`src/rtl/sum_bcd_scan_ctrl_pkg.sv`:
```
// Shared definitions for the sum-to-BCD scan controller: FSM encoding,
// seven-segment patterns (active-low, index 0 = segment a) and defaults.
package sum_bcd_scan_ctrl_pkg;

    localparam logic [1:0] ST_IDLE   = 2'd0;
    localparam logic [1:0] ST_CONV   = 2'd1;
    localparam logic [1:0] ST_COMMIT = 2'd2;

    localparam int REFRESH_DIV_DEFAULT = 50000;

    localparam logic [0:6] SEG_BLANK = 7'b1111111;
    localparam logic [0:6] SEG_DASH  = 7'b1111110;

    localparam logic [0:6] SEG_LUT [10] = '{
        7'b0000001, 7'b1001111, 7'b0010010, 7'b0000110, 7'b1001100,
        7'b0100100, 7'b0100000, 7'b0001111, 7'b0000000, 7'b0000100
    };

    // Values 10..15 are not valid BCD and show only the g segment.
    function automatic logic [0:6] bcd_to_seg(input logic [3:0] bcd);
        if (bcd < 4'd10) begin
            return SEG_LUT[bcd];
        end
        return SEG_DASH;
    endfunction

endpackage

```
`src/rtl/sum_bcd_scan_ctrl_adder.sv`:
```
// Ripple-carry adder producing an N+1 bit sum from two N-bit operands.
module sum_bcd_scan_ctrl_adder #(
    parameter int N = 5
) (
    input  logic [N-1:0] i_a,
    input  logic [N-1:0] i_b,
    output logic [N:0]   o_sum
);

    logic [N:0] w_carry;

    assign w_carry[0] = 1'b0;

    // One full-adder cell per operand bit.
    for (genvar gi = 0; gi < N; gi++) begin : g_fa
        assign o_sum[gi]     = i_a[gi] ^ i_b[gi] ^ w_carry[gi];
        assign w_carry[gi+1] = (i_a[gi] & i_b[gi]) | (w_carry[gi] & (i_a[gi] ^ i_b[gi]));
    end

    assign o_sum[N] = w_carry[N];

endmodule

```
`src/rtl/sum_bcd_scan_ctrl_seg7_decoder.sv`:
```
// Combinational BCD digit to active-low seven-segment pattern.
module sum_bcd_scan_ctrl_seg7_decoder
    import sum_bcd_scan_ctrl_pkg::*;
(
    input  logic [3:0] i_bcd,
    output logic [0:6] o_seg
);

    // Table lookup; non-BCD codes fall back to the dash pattern.
    always_comb begin
        o_seg = bcd_to_seg(i_bcd);
    end

endmodule

```
`src/rtl/sum_bcd_scan_ctrl.sv`:
```
// Adds two operands, splits the sum into tens/units by repeated
// subtraction of ten, and scans both digits onto one segment bus.
module sum_bcd_scan_ctrl
    import sum_bcd_scan_ctrl_pkg::*;
#(
    parameter int N           = 5,
    parameter int REFRESH_DIV = REFRESH_DIV_DEFAULT,
    parameter int SEGMENTOS   = 7
) (
    input  logic                 clk,
    input  logic                 rst,
    input  logic                 start,
    input  logic [N-1:0]         A,
    input  logic [N-1:0]         B,
    output logic                 busy,
    output logic                 done,
    output logic [3:0]           decenas,
    output logic [3:0]           unidades,
    output logic [0:SEGMENTOS-1] seg,
    output logic [1:0]           an
);

    localparam int EXT_W = 7;
    localparam int CW    = (REFRESH_DIV > 2) ? $clog2(REFRESH_DIV) : 1;
    localparam logic [CW-1:0] CNT_MAX = CW'(REFRESH_DIV - 1);

    logic [1:0]       r_state;
    logic [N:0]       r_rem;
    logic [3:0]       r_tens;
    logic [3:0]       r_units;
    logic [3:0]       r_dec;
    logic [3:0]       r_uni;
    logic             r_busy;
    logic             r_done;
    logic [CW-1:0]    r_cnt;
    logic             r_sel;
    logic [1:0]       r_an;
    logic [0:6]       r_seg;

    logic [N:0]       w_sum;
    logic [EXT_W-1:0] w_rem_ext;
    logic [3:0]       w_dec_next;
    logic [3:0]       w_uni_next;
    logic             w_wrap;
    logic             w_sel_next;
    logic [3:0]       w_digit;
    logic [0:6]       w_seg_dec;

    sum_bcd_scan_ctrl_adder #(.N(N)) u_adder (
        .i_a   (A),
        .i_b   (B),
        .o_sum (w_sum)
    );

    assign w_rem_ext = {{(EXT_W-N-1){1'b0}}, r_rem};

    // Conversion FSM: latch the sum, peel off tens, then commit both digits.
    always_ff @(posedge clk) begin
        if (rst) begin
            r_state <= ST_IDLE;
            r_rem   <= '0;
            r_tens  <= '0;
            r_units <= '0;
            r_dec   <= '0;
            r_uni   <= '0;
            r_busy  <= 1'b0;
            r_done  <= 1'b0;
        end else begin
            r_done <= 1'b0;
            case (r_state)
                ST_IDLE: begin
                    if (start) begin
                        r_rem   <= w_sum;
                        r_tens  <= '0;
                        r_state <= ST_CONV;
                        r_busy  <= 1'b1;
                    end
                end
                ST_CONV: begin
                    if (w_rem_ext >= EXT_W'(10)) begin
                        r_rem  <= r_rem - (N+1)'(10);
                        r_tens <= r_tens + 4'd1;
                    end else begin
                        r_units <= w_rem_ext[3:0];
                        r_state <= ST_COMMIT;
                    end
                end
                ST_COMMIT: begin
                    r_dec   <= r_tens;
                    r_uni   <= r_units;
                    r_done  <= 1'b1;
                    r_busy  <= 1'b0;
                    r_state <= ST_IDLE;
                end
                default: begin
                    r_state <= ST_IDLE;
                    r_busy  <= 1'b0;
                end
            endcase
        end
    end

    // Digit values as they will be after this edge, so the display
    // register picks up a commit on the same edge as decenas/unidades.
    always_comb begin
        w_dec_next = r_dec;
        w_uni_next = r_uni;
        if (r_state == ST_COMMIT) begin
            w_dec_next = r_tens;
            w_uni_next = r_units;
        end
    end

    assign w_wrap     = (r_cnt == CNT_MAX);
    assign w_sel_next = w_wrap ? ~r_sel : r_sel;
    assign w_digit    = w_sel_next ? w_dec_next : w_uni_next;

    sum_bcd_scan_ctrl_seg7_decoder u_dec (
        .i_bcd (w_digit),
        .o_seg (w_seg_dec)
    );

    // Scan counter and display outputs; an and seg load on the same edge.
    always_ff @(posedge clk) begin
        if (rst) begin
            r_cnt <= '0;
            r_sel <= 1'b0;
            r_an  <= 2'b10;
            r_seg <= SEG_LUT[0];
        end else begin
            r_cnt <= w_wrap ? '0 : r_cnt + CW'(1);
            r_sel <= w_sel_next;
            r_an  <= w_sel_next ? 2'b01 : 2'b10;
            if (w_sel_next && (w_dec_next == 4'd0)) begin
                r_seg <= SEG_BLANK;
            end else begin
                r_seg <= w_seg_dec;
            end
        end
    end

    assign busy     = r_busy;
    assign done     = r_done;
    assign decenas  = r_dec;
    assign unidades = r_uni;
    assign seg      = r_seg;
    assign an       = r_an;

endmodule

```
`config.mk`:
```
export PLATFORM = ihp-sg13g2
export DESIGN_NAME = sum_bcd_scan_ctrl
export DESIGN_NICKNAME = d
export VERILOG_FILES = /design/src/rtl/sum_bcd_scan_ctrl_pkg.sv /design/src/rtl/sum_bcd_scan_ctrl_adder.sv /design/src/rtl/sum_bcd_scan_ctrl_seg7_decoder.sv /design/src/rtl/sum_bcd_scan_ctrl.sv
export SDC_FILE = /design/constraint.sdc
export NUM_CORES = 1
export LEC_CHECK = 0
export ABC_AREA = 1
export BUFFER_PORTS_ARGS = -buffer_cell sg13g2_buf_2
export CORE_MARGIN = 20
export CORE_UTILIZATION = 52
export DETAILED_ROUTE_END_ITERATION = 7
export PLACE_DENSITY = 0.78
export SLEW_MARGIN = 20
export SYNTH_ARGS = -nofsm -noshare
export SYNTH_HDL_FRONTEND = slang
export SYNTH_HIERARCHICAL = 1
export SYNTH_SLANG_ARGS = --single-unit
```
`constraint.sdc`:
```
create_clock -name clk -period 1.7 [get_ports clk]
set_clock_uncertainty 0.1 [all_clocks]
set_input_delay 0.34 -clock clk [delete_from_list [all_inputs] [get_ports clk]]
set_output_delay 0.34 -clock clk [all_outputs]
set_load 0.005 [all_outputs]
```
# Word level (Yosys, flattened, before mapping)
# Memory sizes are Yosys's and may differ from the RTL's.
# Index checks and enable logic that the tools add are counted.
dict set report word_totals {
  register_bits 52
  romBits 112
  in_bits 13
  output_inout_bits 19
  wordCells 85
  n_memories 1
}
dict set report classes {
  n_addsub 3
  n_lt_le_gt_ge 3
  n_eq_ne 6
  muxes 23
  bitwise_logic 26
  reduce_logical 10
}
# name depth word_bits rd rd_clocked_by_memory_dff wr line
set mem_list {}
lappend mem_list {{(no name shown)} 16 7 1 0 0 sum_bcd_scan_ctrl_pkg.sv:22} ;# return SEG_LUT[bcd];
# cell count
set op_table {}
lappend op_table {{$mux W7} 5}
lappend op_table {{$mux W4} 5}
lappend op_table {{$add A16 B1 Y16 const B} 1}
lappend op_table {{$eq A16 B16 Y1 const B} 1}
lappend op_table {{$mux W6} 2}
lappend op_table {{$pmux W6 S2} 1}
lappend op_table {{$and A1 B1 Y1} 9}
lappend op_table {{$xor A1 B1 Y1} 9}
lappend op_table {{$pmux W4 S2} 1}
lappend op_table {{$ge A6 B4 Y1 const B} 1}
lappend op_table {{$mux W2} 3}
lappend op_table {{$ne A2 B2 Y1 const B} 3}
lappend op_table {{$reduce_and A2 Y1} 3}
lappend op_table {{$sub A6 B4 Y6 const B} 1}
lappend op_table {{$ge A5 B5 Y1 const B} 1}
lappend op_table {{$not A4 Y5} 1}
lappend op_table {{$add A4 B1 Y4 const B} 1}
lappend op_table {{$logic_not A4 Y1} 1}
lappend op_table {{$lt A4 B4 Y1 const B} 1}
lappend op_table {{$mux W1} 4}
lappend op_table {{$or A1 B1 Y1} 4}
lappend op_table {{$pmux W2 S2} 1}
lappend op_table {{$reduce_or A2 Y1} 2}
lappend op_table {{$not A1 Y1} 3}
lappend op_table {{other kinds (7)} 7}

# Logic depth before layout (Yosys ltp)
# Gate-level depths: netlist of run 1.
dict set report depth {
  ltp_word 11
  ltp_mapped 14
  depth_no_buf 14
}

# Modules after synthesis
# The synthesis of run 1 kept the hierarchy.
# mod n_inst cells_per_inst area_each_um2 seq_area_each_um2
set by_module_without_submodules {}
lappend by_module_without_submodules {sum_bcd_scan_ctrl 1 249 4116.8 2498.4}
lappend by_module_without_submodules {sum_bcd_scan_ctrl_adder 1 25 254.0 0.0}
lappend by_module_without_submodules {sum_bcd_scan_ctrl_seg7_decoder 1 22 183.3 0.0}

# Worst setup path before layout of run 1
# OpenSTA, ideal clock, no wires.
dict set report synth_timing {
  path_kind {register to register}
  start {register r_cnt[4]}
  end {register r_seg, in the netlist seg[0]}
  setup_time_ps 126
  t_arrival_ps 1470
  t_required_ps 1474
  path_slack_ps 4
  stages_incl_launch_ff 13
  path_buffers 0
  synth_period_minus_slack_ps 1696
  cell_sequence {dfrbpq_1 nor2_1 nand3_1 nor4_1 nand3b_1 xnor2_1 nor2_1 a21oi_1 inv_1 a21oi_1 xnor2_1 inv_1 a21oi_1}
}
dict set report synth_via {
  elab_chain_cells 10
  word_cells_on_any_way 13
  cone_classes {1 x order compare; 1 x eq/ne; 8 x mux; 1 x bitwise; 1 x reduce/logical; 1 x memory}
}
# item line
set synth_rtl {}
lappend synth_rtl {{start, declared} sum_bcd_scan_ctrl.sv:35} ;# logic [CW-1:0] r_cnt;
lappend synth_rtl {{start signal, assigned} sum_bcd_scan_ctrl.sv:131} ;# r_cnt <= w_wrap ? '0 : r_cnt + CW'(1);
lappend synth_rtl {{$eq A16 B16 Y1 (*)} sum_bcd_scan_ctrl.sv:114} ;# assign w_wrap = (r_cnt == CNT_MAX);
lappend synth_rtl {{$mux W1 (*)} sum_bcd_scan_ctrl.sv:115} ;# assign w_sel_next = w_wrap ? ~r_sel : r_sel;
lappend synth_rtl {{$mux W4 (*)} sum_bcd_scan_ctrl.sv:116} ;# assign w_digit = w_sel_next ? w_dec_next : w_uni_next;
lappend synth_rtl {{named net w_digit[1]} sum_bcd_scan_ctrl.sv:46} ;# logic [3:0] w_digit;
lappend synth_rtl {{$not A4 Y5 (not written as such)} sum_bcd_scan_ctrl_pkg.sv:22}
lappend synth_rtl {{$mem_v2 Z16 W7} n/a}
lappend synth_rtl {{$mux W7 (not written as such) (2 in series)} sum_bcd_scan_ctrl_pkg.sv:22}
lappend synth_rtl {{$mux W7} sum_bcd_scan_ctrl_pkg.sv:21} ;# if (bcd < 4'd10) begin
lappend synth_rtl {{$mux W7 (*)} sum_bcd_scan_ctrl_pkg.sv:24} ;# return SEG_DASH;
lappend synth_rtl {{named net w_seg_dec, one bit} sum_bcd_scan_ctrl.sv:47} ;# logic [0:6] w_seg_dec;
lappend synth_rtl {{$mux W7 (*)} sum_bcd_scan_ctrl.sv:134} ;# if (w_sel_next && (w_dec_next == 4'd0)) begin
lappend synth_rtl {{end signal, assigned} sum_bcd_scan_ctrl.sv:129} ;# r_seg <= SEG_LUT[0];
lappend synth_rtl {{end signal, assigned} sum_bcd_scan_ctrl.sv:137} ;# r_seg <= w_seg_dec;
lappend synth_rtl {{end, declared} sum_bcd_scan_ctrl.sv:38} ;# logic [0:6] r_seg;
# The timed path passes the listed nets; every way through them passes the cells marked *. The select of a mux whose other input is x is not followed.
# A chain may end at the register's enable or synchronous reset.

# Final worst setup path of run 1
dict set report layout_timing {
  start {register r_cnt[7]}
  end {register r_seg, in the netlist seg[3]}
}
# The elaborated chain is that of the path after synthesis.

==> impl_results.md, run 1 <==
- Worst hold path class: reg -> reg
- Maximum VDD drop: 10600 uV
- RSZ-0062 raised after global routing: yes
- Minimum clock period: 1790 ps
- Post-route setup slack: -91.4 ps
- Worst slew margin: 0.893
- Core outline area: 8450 um^2
- Max-capacitance violation count: 0
- Crit path DAT: 1800 ps
- Max-fanout violation count: 0
- Die Ht: 134 um
- Setup TNS: -246 ps
- Total wire length: 7.77 mm
- Syn. warnings: 5
- Seq/Total Area, Yosys: 0.549
- # DRC: 0
- Power Total: 0.00234 W
- CTS Hold Bufs: 0
- Startpoint types: register
- Initial antenna violation count: 0
- Fmax: 558 MHz
- Final Cell Area: 5660 um^2
- Endpoints failing hold: 0
- Dpl cell area: 5280 um^2
- Fillers: 454
- Commonest non-fill, non-tap cell in the layout: tiehi
- Fin. max-slew vios: 0
- Main flop type after synthesis: dfrbpq_1
- CP required: 1710 ps
- Power density cells: 413 nW/um^2
- Share of layout cells above drive strength 1: 0.189
- Rows: 24
- Mapped Cells: 296
- Post-synthesis cell type count: 27
- WL/cell: 18.5 um
- Setup-failing EPs final: 7
- Global-route congestion overflow total: 0
- Vias/cell: 5.24
- 1st-pass router iterations: 5
- Antenna violation net count after detailed routing: 0
- Input/output buffers: 31
- Maximum clock path buffer count: 2
- Status: complete, but fails checks
- # diodes: 0
- Clock root buffer: buf_4
- Worst-path maximum fanout: 6
- Netlist Area Pre-Place: 4550 um^2
- Clock insertion delay at the later pin of the skew report: 230 ps
- Commonest cells after routing, fill and taps aside: tiehi, dfrbpq_1, inv_1
- Post-DP HPWL: 5.78 mm
- CTS H-tree lvls: 3
- First-pass GRT wire length: 12.0 mm
- Register bit total from synthesis: 51
- Avg Cell Area, Syn: 15.4 um^2
- Final cell count without fillers: 419
- Clk slew on worst S/H paths: 50 ps
- Largest net degree at the start of global routing: 9
- CTS tree: built
- DRT iter0 DRCs: 124
- Clock Sink Count: 51
- Die Wd: 134 um
- Tot GR Track Use: 0.0605
- Cell Count Post-Placement: 388
- Worst slew pin tran: 268 ps
- Number of global-route vias before repair: 2044
- Tapcell Cnt: 0
- Num CTS Buffers: 9
- GPL Wtd Cong: 0.493
- Top-Level Pins: 32
- Critical Path Sink Type: register
- Via count: 2195
- Fin crit share: 1.05
- Final #Nets: 429
- Initial Util: 0.539
- Die area: 17800 um^2
- Area delta synth->final: 24.3%
- Leak Pwr: 195 nW
- Failing checks: negative setup slack
- Kind of critical path: reg -> reg
[per-stage QoR]
stage / setup WS, ps / hold WS, ps / utilization
floorplan: 3.80 / 158 / -
global placement: 54.8 / 170 / 0.625
detailed placement: -92.7 / 174 / 0.625
CTS: 15.2 / 188 / 0.652
global route: -223 / 187 / 0.670
finish: -91.4 / 196 / 0.670
[synth_stat cells (2+ instances only)]
cell type  number  area share
a21oi_1        27       0.054
a221oi_1        2      0.0064
a22oi_1         3      0.0071
and2_1          5       0.010
buf_1           8       0.013
dfrbpq_1       51        0.55
inv_1          41       0.049
nand2_1        32       0.051
nand2_2         6       0.014
nand2b_1        5       0.010
nand3_1         8       0.016
nand3b_1        2      0.0056
nand4_1         4      0.0096
nor2_1         42       0.067
nor2b_1         4      0.0080
nor3_1         19       0.038
nor3_2          3       0.011
o21ai_1        18       0.036
xnor2_1         3      0.0096
xor2_1          6       0.019
[worst paths after layout]
path                   start          to  slack, ps  depth (start not counted)
setup / recovery    r_cnt[7]      seg[3]        -90                         14
hold / removal    r_units[0]  r_units[0]        200                          2
setup reg to reg    r_cnt[7]      seg[3]        -90                         14
hold reg to reg   r_units[0]  r_units[0]        200                          2
[flip-flops by register name (all words and copies together) (netlist names)]
| register | flops |
|---|---|
| r_cnt | 16 |
| seg | 7 |
| r_rem | 6 |
| decenas | 4 |
| r_tens | 4 |
| r_units | 4 |
| unidades | 4 |
| an | 2 |
| r_state | 2 |
| busy | 1 |
| done | 1 |
[cells by family after synthesis]
logic type,after synthesis,synth area share
compound gates,50,0.103
simple gates,134,0.251
buf+inv,51,0.0673
flops,51,0.549
other cells,1,0.00159
xor+xnor,9,0.0287
[power breakdown]
group / total, W / internal (W) / switching (W)
Clock: 0.000456 / 0.000204 / 0.000252
Combinational: 0.000186 / 0.0000684 / 0.000118
Sequential: 0.00170 / 0.00168 / 0.0000179
Total: 0.00234 / 0.00195 / 0.000387
[routing by layer]
layer | vias up | wire length (um) | global-route usage
Metal1 | 1183 | - | -
Metal2 | 954 | 4460 | 0.169
Metal3 | 58 | 2950 | 0.0838
Metal4 | 0 | 354 | 0
Metal5 | - | 0 | 0
[timing repair]
action                                  CTS  global route
pin swaps                                 2            15
gates resized for setup                   5            16
setup buffers                             5            12
endpoints found under the setup margin    7            11
endpoints found under the hold margin     0             0
[critical path: stages, from the launching register on]
cell      delay (ps)
dfrbpq_1         190
inv_1             50
nand3_1          110
nor4_2           150
nand3b_1         140
xnor2_1          140
buf_2            130
buf_1             80
a21oi_2          120
inv_2             80
a21oi_2           90
nand3_1          110
nand2_1           60
inv_1             40
a21oi_2           60
[cell type report]
class,count,area (um^2),share of cell area
Sequential cell,51,2500,0.442
Clock inverter,5,27.2,0.00481
Inverter,43,250,0.0442
Multi-Input combinational cell,193,1810,0.319
Timing Repair Buffer,67,572,0.101
Clock buffer,9,131,0.0231
Tie cell,51,370,0.0654
Note: power is estimated with default switching activity, not from simulation.
==> run 2, diff against run 1 <==
--- a/config.mk
+++ b/config.mk
@@ -8,11 +8,12 @@
 export ABC_AREA = 1
 export BUFFER_PORTS_ARGS = -buffer_cell sg13g2_buf_2
 export CORE_MARGIN = 20
-export CORE_UTILIZATION = 52
+export CORE_UTILIZATION = 50
 export DETAILED_ROUTE_END_ITERATION = 7
-export PLACE_DENSITY = 0.78
+export PLACE_DENSITY = 0.75
 export SLEW_MARGIN = 20
 export SYNTH_ARGS = -nofsm -noshare
 export SYNTH_HDL_FRONTEND = slang
 export SYNTH_HIERARCHICAL = 1
 export SYNTH_SLANG_ARGS = --single-unit
+export TNS_END_PERCENT = 10
==> run 2 against run 1 <==
Compared with the run above: the flow still finishes with violations (negative setup slack); critical path depth grew 1; hold slack lost 14 ps; routed wire length shrank 2.9%; sequential share of layout area shrank 0.56 points; total power shrank 0.28%; die area grew 2.8%; critical path type unchanged; largest cell class unchanged; highest routed layer is now Metal5.
==> impl_results.md, run 2 (synthesis gave the netlist of run 1 again) <==
- Buf+Inv Stages, Crit Path: 4 (-1)
- Initial Util: 0.528 (-0.0109)
- Startpoint types: register
- Crit-path slowest cell: dfrbpq_1
- Failing checks: negative setup slack
- Multi-input gate area: 1830 um^2 (+0.90%)
- Fin. max-slew vios: 0 (unchanged)
- Sequential Power Share: 0.727 (+0.002)
- Vias/cell: 5.15 (-1.7%)
- Maximum VDD drop: 3240 uV (-69%)
- RR Endpoint: seg[3]
- Cell depth of the worst hold path: 1 (-1)
- Pre-CTS setup slack: -115 ps (-22.1 ps)
- Crit path DAT: 1710 ps (-90 ps)
- Power density cells: 407 nW/um^2 (-1.3%)
- Leak Pwr: 209 nW (+7.3%)
- Input/output buffers: 31 (unchanged)
- DRT iter0 DRCs: 143 (+15%)
- Die Ht: 135 um (+1.4%)
- Kind of critical path: reg -> reg
- Endpoints failing hold: 0 (unchanged)
- Status: complete, but fails checks
- Top-Level Pins: 32 (unchanged)
- CP required: 1700 ps (about the same)
- # diodes: 0 (unchanged)
- RSZ-0062 raised after global routing: yes
- Dpl cell area: 5290 um^2 (about the same)
- Fmax: 585 MHz (+4.7%)
- CTS Hold Bufs: 0 (unchanged)
- Num CTS Buffers: 9 (unchanged)
- # DRC: 0 (unchanged)
- Fillers: 433 (-4.6%)
- Setup-failing EPs final: 2 (-5)
- Area delta synth->final: 25.7%
- Max-capacitance violation count: 0 (unchanged)
- Via count: 2167 (-1.3%)
- Core outline area: 8620 um^2 (+2.1%)
- Most flop-heavy register: r_cnt
- Commonest cells after routing, fill and taps aside: dfrbpq_1, tiehi, inv_1
- Total wire length: 7.54 mm (-2.9%)
- Largest net degree at the start of global routing: 9 (unchanged)
- Tot GR Track Use: 0.0586 (-0.00188)
- Tapcell Cnt: 0 (unchanged)
- Clock Sink Count: 51 (unchanged)
- Initial antenna violation count: 0 (unchanged)
- Maximum clock path buffer count: 2 (unchanged)
- CP cell instances: nor2_2, nand3_1, nor4_2, nand3b_1, xnor2_1, buf_4, buf_8, nand2b_1, o21ai_1, buf_1, a21oi_2, nand3_1, nand2_1, inv_1, a21oi_1
- Comb power frac: 0.080 (about the same)
- Die Wd: 135 um (+1.4%)
- Clock insertion delay at the later pin of the skew report: 230 ps (about the same)
- WL/cell: 17.9 um (-3.3%)
- Fin crit share: 1.01 (-0.0475)
- Sw Ratio: 0.163 (-0.00278)
- FF+latch area: 2500 um^2 (-0.22%)
- Rows: 24 (unchanged)
- Layout Utilization: 0.664 (-0.00660)
- Hold Crit Start: r_cnt[0]
- Critical Path Most Common Cell: nand3_1
- Worst R2R Path Depth: 15 (+1)
- Minimum clock period: 1710 ps (-80.7 ps)
- Reg-to-reg startpoint: r_cnt[4]
- Number of global-route vias before repair: 2124 (+3.9%)
- Max-fanout violation count: 0 (unchanged)
- Max reg flops: 16 (unchanged)
- Crit-path leading delay family: simple AND/OR/NAND/NOR gates
- Worst-path maximum fanout: 7 (+1)
- Critical Path Sink Type: register
- R2R Setup Slk: -10 ps (+80 ps)
- Net Sw Power: 0.000380 W (-2.0%)
- Clock network power share: 0.193 (-0.002)
- Worst hold path class: reg -> reg
- CP max stage delay: 190 ps (about the same)
- Final #Nets: 431 (+0.47%)
- Worst slew margin: 0.904 (+0.0106)
- Clock root buffer: buf_4
- 1st-pass router iterations: 4 (-1)
- Post-DP HPWL: 5.67 mm (-1.9%)
- Die area: 18300 um^2 (+2.8%)
- Final Cell Area: 5720 um^2 (+1.1%)
- GPL Wtd Cong: 0.489 (-0.75%)
- Int Power: 0.00195 W (about the same)
- CTS H-tree lvls: 3 (unchanged)
- Post-route setup slack: -10.7 ps (+80.7 ps)
- Worst Hold End: r_cnt[0]
- Global-route congestion overflow total: 0 (unchanged)
- Share of layout cells above drive strength 1: 0.185 (-0.00327)
- Setup TNS: -13.4 ps (+233 ps)
- Antenna violation net count after detailed routing: 0 (unchanged)
- Worst slew pin tran: 241 ps (-26.6 ps)
- First-pass GRT wire length: 12.0 mm (+0.30%)
- CTS tree: built
- Clk slew on worst S/H paths: 50 ps (about the same)
run 2: layer usage:
layer	up-vias	global-route usage	part of all wire	wire, um
Metal1	1190	-	-	-
Metal2	915	0.154	0.55	4110
Metal3	60	0.0883	0.41	3080
Metal4	2	0	0.042	319
Metal5	-	0	0.0040	30
run 2: how the worst max path moves through the flow:
| stage | start | to | slack [ps] | cells after the start |
|---|---|---|---|---|
| CTS | r_cnt[7] | seg[0] | -30 | 12 |
| global route | r_cnt[4] | seg[3] | -100 | 15 |
| floorplan | r_cnt[4] | seg[0] | 4 | 12 |
| finish | r_cnt[4] | seg[3] | -10 | 15 |
| global placement | r_cnt[7] | seg[5] | 30 | 11 |
| detailed placement | r_cnt[7] | seg[1] | -110 | 11 |
run 2: power groups by stage:
stage                     clock network (W)  logic, W  registers (W)
final                              0.000451  0.000187        0.00169
after global routing               0.000520  0.000212        0.00169
after CTS                          0.000474  0.000176        0.00169
after detailed placement                  0  0.000174        0.00172
after global placement                    0  0.000170        0.00171
after floorplan                           0  0.000123        0.00171
run 2: timing repair:
item	CTS	global route
setup endpoints to repair	7	20
resized for setup	4	23
setup buffers	11	7
pin swaps	3	7
run 2: area by class of cell:
class,count,area share
Clock buffer,9,0.0228
Sequential cell,51,0.437
Multi-Input combinational cell,193,0.319
Timing Repair Buffer,69,0.108
Clock inverter,5,0.00476
Tie cell,51,0.0647
Inverter,43,0.0438
run 2: metrics by stage:
| step | hold WS [ps] | instances | total power, W |
|---|---|---|---|
| 3_3_place_gp | 171 | 389 | 0.00188 |
| 5_1_grt | 186 | 421 | 0.00243 |
| 6_report | 182 | 421 | 0.00233 |
| 4_1_cts | 188 | 414 | 0.00234 |
| 2_1_floorplan | 158 | 346 | 0.00183 |
| 3_5_place_dp | 174 | 389 | 0.00189 |
==> run 3, diff against run 2 <==
--- a/config.mk
+++ b/config.mk
@@ -11,6 +11,7 @@
 export CORE_UTILIZATION = 50
 export DETAILED_ROUTE_END_ITERATION = 7
 export PLACE_DENSITY = 0.75
+export REMOVE_ABC_BUFFERS = 1
 export SLEW_MARGIN = 20
 export SYNTH_ARGS = -nofsm -noshare
 export SYNTH_HDL_FRONTEND = slang
==> run 3 against run 2 <==
Compared with the run above: the run still ends with negative setup slack unresolved; combinational power shrank 4%; global-route usage fell by 0.16 points; clock power is 2% higher; sequential power about the same; via count fell by 4.3%; critical path depth down 2; maximum frequency is 3.8% lower; final cell count is 2.1% lower; clock-buffer cell count unchanged.
==> impl_results.md, run 3 (synthesis gave the netlist of run 1 again) <==
- Clock insertion delay at the later pin of the skew report: 230 ps (about the same)
- Comb power frac: 0.077 (-0.003)
- Max-capacitance violation count: 0 (unchanged)
- Metal4 Use GR: 0 (unchanged)
- Commonest non-fill, non-tap cell in the layout: tiehi
- CTS tree: built
- R2R Setup Slk: -80 ps (-70 ps)
- Buf+Inv Stages, Crit Path: 5 (+1)
- Num CTS Buffers: 9 (unchanged)
- Fin. max-slew vios: 0 (unchanged)
- CP cell instances: inv_4, nand3_1, nor4_2, nand3b_1, xnor2_1, buf_8, buf_8, o21ai_1, o21ai_1, buf_2, nand2_1, inv_1, a21oi_2
- Core outline area: 8620 um^2 (unchanged)
- Share of layout cells above drive strength 1: 0.177 (-0.00809)
- Leak Pwr: 210 nW (+0.80%)
- Critical Path Sink Type: register
- CP max stage delay: 210 ps (+20 ps)
- Global-route congestion overflow total: 0 (unchanged)
- Crit-path slowest cell: dfrbpq_2
- Final #Nets: 422 (-2.1%)
- Via count: 2074 (-4.3%)
- Worst hold path class: in -> reg
- WL/cell: 17.4 um (-2.8%)
- Pre-CTS setup slack: -45.2 ps (+69.6 ps)
- Fillers: 461 (+6.5%)
- Setup-failing EPs final: 7 (+5)
- GPL Wtd Cong: 0.510 (+4.3%)
- Tapcell Cnt: 0 (unchanged)
- Most used routing layer: Metal2
- Crit-path leading delay family: simple AND/OR/NAND/NOR gates
- Maximum clock path buffer count: 2 (unchanged)
- Worst slew pin tran: 275 ps (+34.1 ps)
- Metal3 Usage GRT: 0.0902 (+0.00197)
- Endpoints failing hold: 0 (unchanged)
- Area delta synth->final: 23.1%
- Crit path DAT: 1780 ps (+70 ps)
- Int Power: 0.00195 W (-0.18%)
- Net Sw Power: 0.000384 W (+1.0%)
- Vias/cell: 5.03 (-2.2%)
- Kind of critical path: reg -> reg
- Power density cells: 416 nW/um^2 (+2.1%)
- Fin crit share: 1.05 (+0.0394)
- # DRC: 0 (unchanged)
- Sw Ratio: 0.165 (+0.00167)
- Top-Level Pins: 32 (unchanged)
- First-pass GRT wire length: 11.7 mm (-2.7%)
- 1st-pass router iterations: 4 (unchanged)
- Fmax: 563 MHz (-3.8%)
- CP required: 1710 ps (about the same)
- Max-fanout violation count: 0 (unchanged)
- Metal2 Usage GRT: 0.144 (-0.00994)
- Rows: 24 (unchanged)
- Worst slew margin: 0.890 (-0.0136)
- Post-DP HPWL: 5.45 mm (-3.9%)
- Initial Util: 0.528 (unchanged)
- Clock Sink Count: 51 (unchanged)
- Final cell count without fillers: 412 (-2.1%)
- Layout Utilization: 0.650 (-0.0133)
- Reg-to-reg startpoint: r_cnt[7]
- Initial antenna violation count: 0 (unchanged)
- Clk slew on worst S/H paths: 50 ps (about the same)
- DRT iter0 DRCs: 104 (-27%)
- Largest net degree at the start of global routing: 9 (unchanged)
- CTS H-tree lvls: 3 (unchanged)
- Tot GR Track Use: 0.0570 (-0.00158)
- Number of global-route vias before repair: 2157 (+1.6%)
- Input/output buffers: 31 (unchanged)
- Hold Crit Start: rst
- Power Total: 0.00233 W (about the same)
- CTS Hold Bufs: 0 (unchanged)
- Post-route setup slack: -77.6 ps (-66.9 ps)
- Max reg flops: 16 (unchanged)
- Startpoint types: register
- Failing checks: negative setup slack
- Antenna violation net count after detailed routing: 0 (unchanged)
- Maximum VDD drop: 2750 uV (-15%)
- # diodes: 0 (unchanged)
- RSZ-0062 raised after global routing: yes
- Commonest cells after routing, fill and taps aside: tiehi, dfrbpq_1, inv_1
- Crit path launch: r_cnt[7]
- Status: complete, but fails checks
- Clock root buffer: buf_4
- Worst-path maximum fanout: 8 (+1)
- Die Wd: 135 um (unchanged)
- Clock network power share: 0.197 (+0.004)
- Die Ht: 135 um (unchanged)
- Most flop-heavy register: r_cnt
- Minimum clock period: 1780 ps (+66.9 ps)
- Cell Count Post-Placement: 393 (+1.0%)
- Total wire length: 7.18 mm (-4.9%)
- Sequential Power Share: 0.726 (about the same)
- Die area: 18300 um^2 (unchanged)
## run 3: what timing repair did
item,in CTS,in global routing
setup endpoints to repair,7,7
pin swaps,3,5
gates resized for setup,3,18
setup buffers,2,3
## run 3: metal layers
metal | wire length (um) | share of wire
Metal5 | 0 | 0
Metal2 | 4090 | 0.57
Metal4 | 145 | 0.020
Metal3 | 2940 | 0.41
## run 3: power by group through the flow
stage	Sequential (W)	Combinational (W)	Clock, W
after floorplan	0.00171	0.000117	0
after global placement	0.00171	0.000172	0
after detailed placement	0.00172	0.000176	0
after CTS	0.00169	0.000177	0.000477
after global routing	0.00169	0.000207	0.000527
final	0.00169	0.000180	0.000458
## run 3: path summary, 6_finish.rpt
kind                   end  cells after the start
setup / recovery    seg[2]                     13
hold / removal      seg[5]                      2
setup reg to reg    seg[2]                     13
hold reg to reg   r_cnt[0]                      1
## run 3: layout make-up
| class | instances | area (um^2) | share of cell area |
|---|---|---|---|
| Multi-Input combinational cell | 193 | 1790 | 0.319 |
| Timing Repair Buffer | 60 | 530 | 0.0945 |
| Clock inverter | 5 | 27.2 | 0.00485 |
| Tie cell | 51 | 370 | 0.0660 |
| Clock buffer | 9 | 131 | 0.0233 |
| Inverter | 43 | 258 | 0.0459 |
| Sequential cell | 51 | 2500 | 0.446 |
## run 3: per-stage QoR
| stage | TNS, ps | hold slack [ps] | cell area, um^2 |
|---|---|---|---|
| floorplan | 0 | 158 | 4860 |
| global placement | 0 | 171 | 5320 |
| detailed placement | -205 | 174 | 5320 |
| CTS | 0 | 156 | 5510 |
| global route | -1140 | 151 | 5610 |
| finish | -362 | 170 | 5610 |
